File: config.mk
export PLATFORM = asap7
export DESIGN_NAME = fetch_branch_unit
export DESIGN_NICKNAME = d
export VERILOG_FILES = /design/src/rtl/fetch_pkg.sv /design/src/rtl/branch_lut.sv /design/src/rtl/fetch_branch_unit.sv
export SDC_FILE = /design/constraint.sdc
export NUM_CORES = 1
export LEC_CHECK = 0
export BUFFER_PORTS_ARGS = -buffer_cell BUFx4_ASAP7_75t_R
export CAP_MARGIN = 30
export CELL_PAD_IN_SITES_DETAIL_PLACEMENT = 0
export CELL_PAD_IN_SITES_GLOBAL_PLACEMENT = 2
export CORE_AREA = 1 1 34.1 26.1
export CORNER = BC
export DETAILED_ROUTE_END_ITERATION = 8
export DIE_AREA = 0 0 35.1 27.1
export GPL_TIMING_DRIVEN = 0
export PLACE_DENSITY = 0.75
export RECOVER_POWER = 50
export SLEW_MARGIN = 40
export SYNTH_ARGS = -nofsm -noshare
export SYNTH_HDL_FRONTEND = slang
export SYNTH_HIERARCHICAL = 1
export SYNTH_MINIMUM_KEEP_SIZE = 0
export SYNTH_SLANG_ARGS = --single-unit
File: constraint.sdc
# times in ps, capacitances in fF
create_clock -name clk -period 820 [get_ports clk]
set_input_delay 164 -clock clk [delete_from_list [all_inputs] [get_ports clk]]
set_output_delay 164 -clock clk [all_outputs]
set_load 2 [all_outputs]
File: src/rtl/fetch_pkg.sv
// fetch_pkg: shared types and constants for the fetch/branch unit.
//   fetch_state_t : sequencer states, exported on dbg_state for checkers
//   OP_BR / OP_JMP: 3-bit opcode field values (instr[8:6])
//   HALT_WORD     : instruction word that stops the sequencer until reset
package fetch_pkg;

  typedef enum logic [2:0] {
    IDLE   = 3'd0,
    WAIT   = 3'd1,
    DECODE = 3'd2,
    HOLD   = 3'd3,
    HALTED = 3'd4
  } fetch_state_t;

  localparam logic [2:0] OP_BR     = 3'b110;
  localparam logic [2:0] OP_JMP    = 3'b111;
  localparam logic [8:0] HALT_WORD = 9'h1FF;

endpackage

File: src/rtl/branch_lut.sv
// branch_lut: 2^L x D branch-target register file.
//   clk, reset      : clock, asynchronous active-high reset (clears all entries)
//   we/waddr/wdata  : synchronous write port
//   raddr/rdata     : combinational read port
// A write and a read of the same entry in one cycle returns the old value,
// because the write only lands at the clock edge.
module branch_lut #(
  parameter int L = 5,
  parameter int D = 12
) (
  input  logic         clk,
  input  logic         reset,
  input  logic         we,
  input  logic [L-1:0] waddr,
  input  logic [D-1:0] wdata,
  input  logic [L-1:0] raddr,
  output logic [D-1:0] rdata
);

  logic [D-1:0] mem [2**L];

  always_ff @(posedge clk or posedge reset) begin
    if (reset) begin
      for (int i = 0; i < 2**L; i++) begin
        mem[i] <= '0;
      end
    end else if (we) begin
      mem[waddr] <= wdata;
    end
  end

  assign rdata = mem[raddr];

endmodule

File: src/rtl/fetch_branch_unit.sv
// fetch_branch_unit: consumer side of the program counter.
// Once per instruction period (CYCLES clocks) it fetches the word at prog_ctr,
// publishes it on instr/instr_valid, and raises branchFlag/target for the PC
// when the word is a JMP, or a BR with cond_flag set.
//   clk, reset            : clock, asynchronous active-high reset
//   prog_ctr              : current PC, sampled when the read is launched
//   cond_flag             : branch condition, sampled in the DECODE cycle
//   imem_rd/imem_addr     : read request, a one-cycle strobe with its address
//   imem_data             : read data, sampled ROM_LAT clock edges after the
//                           edge that raised imem_rd, ignored otherwise
//   lut_we/waddr/wdata    : branch-target LUT write port (any state)
//   instr/instr_valid     : latched instruction and its one-cycle pulse
//   branchFlag/target     : branch request held through the period's last phase
//   halt                  : sticky, set by HALT_WORD, cleared only by reset
//   dbg_state             : current sequencer state
// Read protocol: imem_rd is a request strobe with no back-pressure; the memory
// must answer with fixed latency, so there is no ready signal.
module fetch_branch_unit
  import fetch_pkg::*;
#(
  parameter int D        = 12,
  parameter int W        = 9,
  parameter int CYCLES   = 10,
  parameter int FETCH_PH = 1,
  parameter int ROM_LAT  = 1,
  parameter int L        = 5
) (
  input  logic         clk,
  input  logic         reset,
  input  logic [D-1:0] prog_ctr,
  input  logic         cond_flag,
  output logic         imem_rd,
  output logic [D-1:0] imem_addr,
  input  logic [W-1:0] imem_data,
  input  logic         lut_we,
  input  logic [L-1:0] lut_waddr,
  input  logic [D-1:0] lut_wdata,
  output logic [W-1:0] instr,
  output logic         instr_valid,
  output logic         branchFlag,
  output logic [D-1:0] target,
  output logic         halt,
  output fetch_state_t dbg_state
);

  if (FETCH_PH + ROM_LAT + 2 > CYCLES - 1) begin : g_bad_phase
    $fatal(1, "fetch_branch_unit: FETCH_PH+ROM_LAT+2 must not exceed CYCLES-1");
  end
  if (ROM_LAT < 1 || ROM_LAT > 3) begin : g_bad_lat
    $fatal(1, "fetch_branch_unit: ROM_LAT must be 1..3");
  end

  localparam int              PH_W     = $clog2(CYCLES);
  localparam logic [PH_W-1:0] PH_LAST  = PH_W'(CYCLES - 1);
  localparam logic [PH_W-1:0] PH_FETCH = PH_W'(FETCH_PH);
  localparam logic [1:0]      LAT_INIT = 2'(ROM_LAT);

  fetch_state_t    state;
  logic [PH_W-1:0] ph;
  logic [PH_W-1:0] ph_nxt;
  logic [1:0]      lat_cnt;
  logic [D-1:0]    lut_rdata;
  logic [2:0]      opcode;
  logic            take_branch;

  assign ph_nxt      = (ph == PH_LAST) ? '0 : ph + PH_W'(1);
  assign opcode      = instr[W-1 -: 3];
  assign take_branch = (opcode == OP_JMP) || ((opcode == OP_BR) && cond_flag);
  assign dbg_state   = state;

  branch_lut #(.L(L), .D(D)) u_lut (
    .clk   (clk),
    .reset (reset),
    .we    (lut_we),
    .waddr (lut_waddr),
    .wdata (lut_wdata),
    .raddr (instr[L-1:0]),
    .rdata (lut_rdata)
  );

  // Outputs are registered, so actions are keyed on ph_nxt: the read strobe
  // is high during the cycle in which ph==FETCH_PH, and branchFlag drops in
  // the cycle in which ph==0.
  always_ff @(posedge clk or posedge reset) begin
    if (reset) begin
      state       <= IDLE;
      ph          <= '0;
      lat_cnt     <= '0;
      imem_rd     <= 1'b0;
      imem_addr   <= '0;
      instr       <= '0;
      instr_valid <= 1'b0;
      branchFlag  <= 1'b0;
      target      <= '0;
      halt        <= 1'b0;
    end else begin
      imem_rd     <= 1'b0;
      instr_valid <= 1'b0;
      if (state != HALTED) begin
        ph <= ph_nxt;
      end
      case (state)
        IDLE: begin
          if (ph_nxt == PH_FETCH) begin
            imem_rd   <= 1'b1;
            imem_addr <= prog_ctr;
            lat_cnt   <= LAT_INIT;
            state     <= WAIT;
          end
        end
        WAIT: begin
          lat_cnt <= lat_cnt - 2'd1;
          // Counter reaches zero on this edge: the data is valid now.
          if (lat_cnt == 2'd1) begin
            instr       <= imem_data;
            instr_valid <= 1'b1;
            state       <= DECODE;
          end
        end
        DECODE: begin
          if (instr == HALT_WORD) begin
            halt  <= 1'b1;
            state <= HALTED;
          end else begin
            if (take_branch) begin
              branchFlag <= 1'b1;
              target     <= lut_rdata;
            end
            state <= HOLD;
          end
        end
        HOLD: begin
          // Held through the last phase, where the PC samples it.
          if (ph_nxt == '0) begin
            branchFlag <= 1'b0;
            state      <= IDLE;
          end
        end
        HALTED: begin
          branchFlag <= 1'b0;
        end
        default: state <= IDLE;
      endcase
    end
  end

endmodule

**Word level (Yosys, flattened, before mapping)**

Cells that the tools add are included.

- Bits in registers: 430
- Input port bits: 42
- Output and inout port bits: 40
- Word-level logic and storage cells: 103

- Add/sub/neg operators: 2
- Order comparisons: 3
- Equality and inequality tests: 16
- Muxes and demuxes: 22
- Bitwise operators: 4
- Reduce and logical (&&, ||, !) cells: 14

Operators with widths:

| operator | count |
|---|---|
| bitwise mux 384 bit | 1 |
| binary-select mux 12 bit (select 5 bit) | 1 |
| demux 12 bit (select 5 bit) | 1 |
| two-way mux 12 bit | 3 |
| one-hot mux 3 bit (5 select lines) | 1 |
| greater-or-equal comparator 6 bit (second input constant) | 2 |
| two-way mux 3 bit | 4 |
| inverter 5 -> 6 bit | 2 |
| inequality test 2 bit (second input constant) | 5 |
| equality test 3 bit (second input constant) | 3 |
| equality test 9 bit (second input constant) | 1 |
| AND reduction 2 bit | 4 |
| AND reduction 4 bit | 2 |
| two-way mux 1 bit | 7 |
| equality test 3 x 2 -> 1 bit (second input constant) | 2 |
| less-than comparator 6 x 1 -> 1 bit (second input constant) | 1 |
| adder 4 x 1 -> 4 bit (second input constant) | 1 |
| equality test 4 x 1 -> 1 bit (second input constant) | 1 |
| equality test 4 bit (second input constant) | 1 |
| zero test 4 bit | 1 |
| two-way mux 4 bit | 1 |
| one-hot mux 2 bit (2 select lines) | 1 |
| equality test 3 x 1 -> 1 bit (second input constant) | 1 |
| zero test 3 bit | 1 |
| 11 further kinds | 13 |

**Logic depth before layout (Yosys ltp)**

- Depth after elaboration: 6
- Mapped depth: 12
- Gate-level depth less buffers: 9

**Cells and area by module**

Netlist, hierarchy kept.

By module, submodules not included:

| module | instances | cells each | area each (µm²) |
|---|---|---|---|
| branch_lut | 1 | 1,960 | 292.650 |
| fetch_branch_unit | 1 | 234 | 33.082 |

**Worst setup path after synthesis**

No wires, ideal clock.

- Path type: input-to-reg
- Start point: input port lut_waddr[3]
- End point: register u_lut/mem[240] in the netlist's numbering
- Setup time: 14.7 ps
- Arrival time: 301.6 ps
- Data required time: 805.3 ps
- Slack: 503.8 ps
- Stages: 8
- Path buffers: 3
- Cells stage by stage: BUFx3 -> INVx1 -> OR3x1 -> OR2x2 -> BUFx2 -> BUFx3 -> NAND2x1 -> OA21x2

- Longest elaborated chain between the ends: 6
- Elaborated cells on any way between the ends: 7

Ends and longest elaborated chain:

| item | line | source |
|---|---|---|
| start, declared | fetch_branch_unit.sv:36 | `input logic [L-1:0] lut_waddr,` |
| inverter 5 -> 6 bit (implied by the code) * | branch_lut.sv:28 | `mem[waddr] <= wdata;` |
| greater-or-equal comparator 6 bit (implied by the code) or less-than comparator 6 x 1 -> 1 bit (tied branches) | branch_lut.sv:28 |  |
| logical AND 1 bit (implied by the code) | branch_lut.sv:28 |  |
| two-way mux 12 bit (implied by the code) | branch_lut.sv:28 |  |
| demux 12 bit (select 5 bit) * | branch_lut.sv:28 |  |
| bitwise mux 384 bit * | branch_lut.sv:28 |  |
| end signal, assigned by index | branch_lut.sv:28 |  |
| end, declared | branch_lut.sv:20 | `logic [D-1:0] mem [2**L];` |

Mark *: on every way between the ends. The rest lies on a longest branch, timed or not.
A chain may end at the register's enable or synchronous reset.

==> impl_metrics.json <==
{
  "status": "completed",
  "grt_pass1_wl_um": 13700,
  "grt_max_degree": 70,
  "grt.overflow.total": 0,
  "routedWlPerCell_um": 3.26,
  "synth_top_area_share_pct": 50.0,
  "fin_crit_sh_pct": 65.7,
  "ant_nets": 0,
  "p_int_mw": 1.97,
  "gp_congestion": 0.615,
  "leakagePower_nw": 200,
  "endpoint_kind": "asynchronous set/reset pin",
  "initial_core_util_pct": 39.7,
  "cp-start-kind": "primary input",
  "portBuffers": 79,
  "path_class": "in -> async",
  "htreeDepth": 1,
  "vdd_drop_max_uv": 2590,
  "yosysTopAreaCell": "DFFASRHQNx1",
  "cpMostUsedCell": "BUFx2",
  "via_per_inst": 8.03,
  "fin_nets": 2774,
  "diodes": 0,
  "cap_violations": 0,
  "pwr-share-comb_pct": 45.3,
  "hold_class": "reg -> reg",
  "syn_area_per_cell_um2": 0.148,
  "cts_sinks": 430,
  "min_from": "halt",
  "die_x_um": 35.1,
  "cts.clk_slew.worst_paths_ps": 13,
  "finalWirelength_um": 9720,
  "p_clk_share_pct": 18.9,
  "p_sw_mw": 1.20,
  "ys_ff_latch": 430,
  "cp_slowest_cell": "BUFx2",
  "ys_seq_area_share_pct": 50.0,
  "ys_top_cells_by_area": "DFFASRHQNx1, NAND2x1, OA21x2",
  "tightestPinTransition_ps": 305,
  "finalPower_mw": 3.17,
  "fmax_mhz": 1860,
  "slew_headroom_pct": 4.57,
  "swShare_pct": 37.8,
  "slew_violations": 0,
  "cts_buffers": 23,
  "setup_viol": 0,
  "ctsResizeCount": 0,
  "seqPwrFrac_pct": 35.9,
  "track_usage_pct": 12.0,
  "path_max_fanout": 69,
  "area_delta_synth_final_pct": 13.3,
  "cts_tree": "built",
  "hold_viol_final": 0,
  "netlist_area_um2": 326,
  "num_vias": 23900,
  "grt_pass1_vias": 20300,
  "postCtsHoldBufs": 0,
  "fin_crit_ps": 538,
  "crit_required_ps": 913,
  "die_y_um": 27.1,
  "cellPowerDensity_nw_per_um2": 8590,
  "finalClockSkew_ps": 8.52,
  "crit_path_max_incr_delay_ps": 107,
  "crit_start": "reset",
  "core_um2": 821,
  "final_common_cell": "NAND2x1",
  "die_area_um2": 951,
  "worstReg2RegStart": "instr[0]",
  "drtPass1Iterations": 4,
  "fin_tns_setup_ps": 0,
  "final_cell_mix": "NAND2x1, OA21x2, DFFASRHQNx1, TIEHIx1, BUFx2",
  "worstPathCellList": "BUFx4 > INVx1 > BUFx2 > BUFx2 > BUFx2",
  "clk_path_buf_depth": 3,
  "synth_cell_types": 34,
  "r2r_setup_slack_ps": 505,
  "yosysWarnings": 33,
  "num_rows": 92,
  "root_buffer": "BUFx8",
  "ioPinCount": 82,
  "layout-drive-gt1-share_pct": 33.4,
  "syn_inst": 2194,
  "first_iter_violations": 502,
  "rsz0062_at_grt": "no",
  "drcViolationCount": 0,
  "dp_hpwl_um": 7000,
  "post-cts-setup-buffer-count": 0,
  "crit_arrival_ps": 631,
  "clk_latency_ps": 78
}
-- kinds of logic after synthesis --
family	Yosys count	synth area share (%)
AND/OR/NAND/NOR	853	23.2
AO/OA/AOI/OAI	617	20.5
flip-flops	430	50.0
buffers and inverters	289	6.09
XOR/XNOR	3	0.148
other	2	0.0269
-- through the flow --
stage	hold WS (ps)	utilization, %	setup WS [ps]	std cells	cell area (um^2)
after floorplan	36.0	-	291	2622	344
after global routing	40.3	44.9	267	2980	369
after global placement	37.5	43.8	115	2932	359
final	38.6	44.9	282	2980	369
after detailed placement	37.9	44.0	454	2938	361
after CTS	38.2	45.2	467	2980	371
-- synth_stat cells (all sizes together) --
cell type  count
AND3          13
OAI22          2
XNOR2          2
NAND3          1
OA21         448
XOR2           1
AO33          81
OR2           20
OAI21          1
TIEHI          2
AO32           2
INV           97
DFFASRHQN    430
AND4          17
NOR2           2
OA211         26
OR3           12
NAND2        746
AOI21         13
AND2          15
AO21          40
AOI22          3
OA222          1
BUF          192
OR4           27
-- layer usage --
metal	global-route usage, %	wire, um
M2	30.8	3970
M3	21.8	4240
M4	5.72	1350
M5	1.19	149
M6	0	17
M7	0	0
-- final cells by class --
class,count,area [um^2]
Clock buffer,33,8.72
Multi-Input combinational cell,1473,143
Tap cell,231,6.74
Timing Repair Buffer,85,8.50
Tie cell,430,18.8
Inverter,97,4.33
Buffer,192,15.3
Sequential cell,430,163
Fill cell,4343,452
Clock inverter,9,0.816
-- sequential cells by signal, summed over array words and instances (netlist names) --
name,cells
imem_addr,12
instr,9
u_lut/mem,384
instr_valid,1
imem_rd,1
lat_cnt,2
ph,4
branchFlag,1
dbg_state,3
target,12
halt,1
-- worst paths after layout --
kind                       cells after the start        endpoint
setup / recovery                               5  u_lut/mem[193]
hold / removal                                 1            halt
setup reg to reg                              10       target[6]
hold reg to reg                                1            halt
max in group clk                               3    dbg_state[0]
min in group asynchronous                      2   u_lut/mem[61]
-- power groups by stage --
stage	logic [mW]	clock network, mW	registers, mW
6_report	1.44	0.598	1.14
5_1_grt	1.48	0.625	1.15
4_1_cts	1.43	0.604	1.13
3_5_place_dp	1.42	0	1.15
3_3_place_gp	1.41	0	1.17
2_1_floorplan	1.11	0	1.15
-- critical path: cells and delay by family --
| kind | cells | cell delay (ps) |
|---|---|---|
| buffers and inverters | 5 | 367 |
Power figures use the tool's default switching activity.
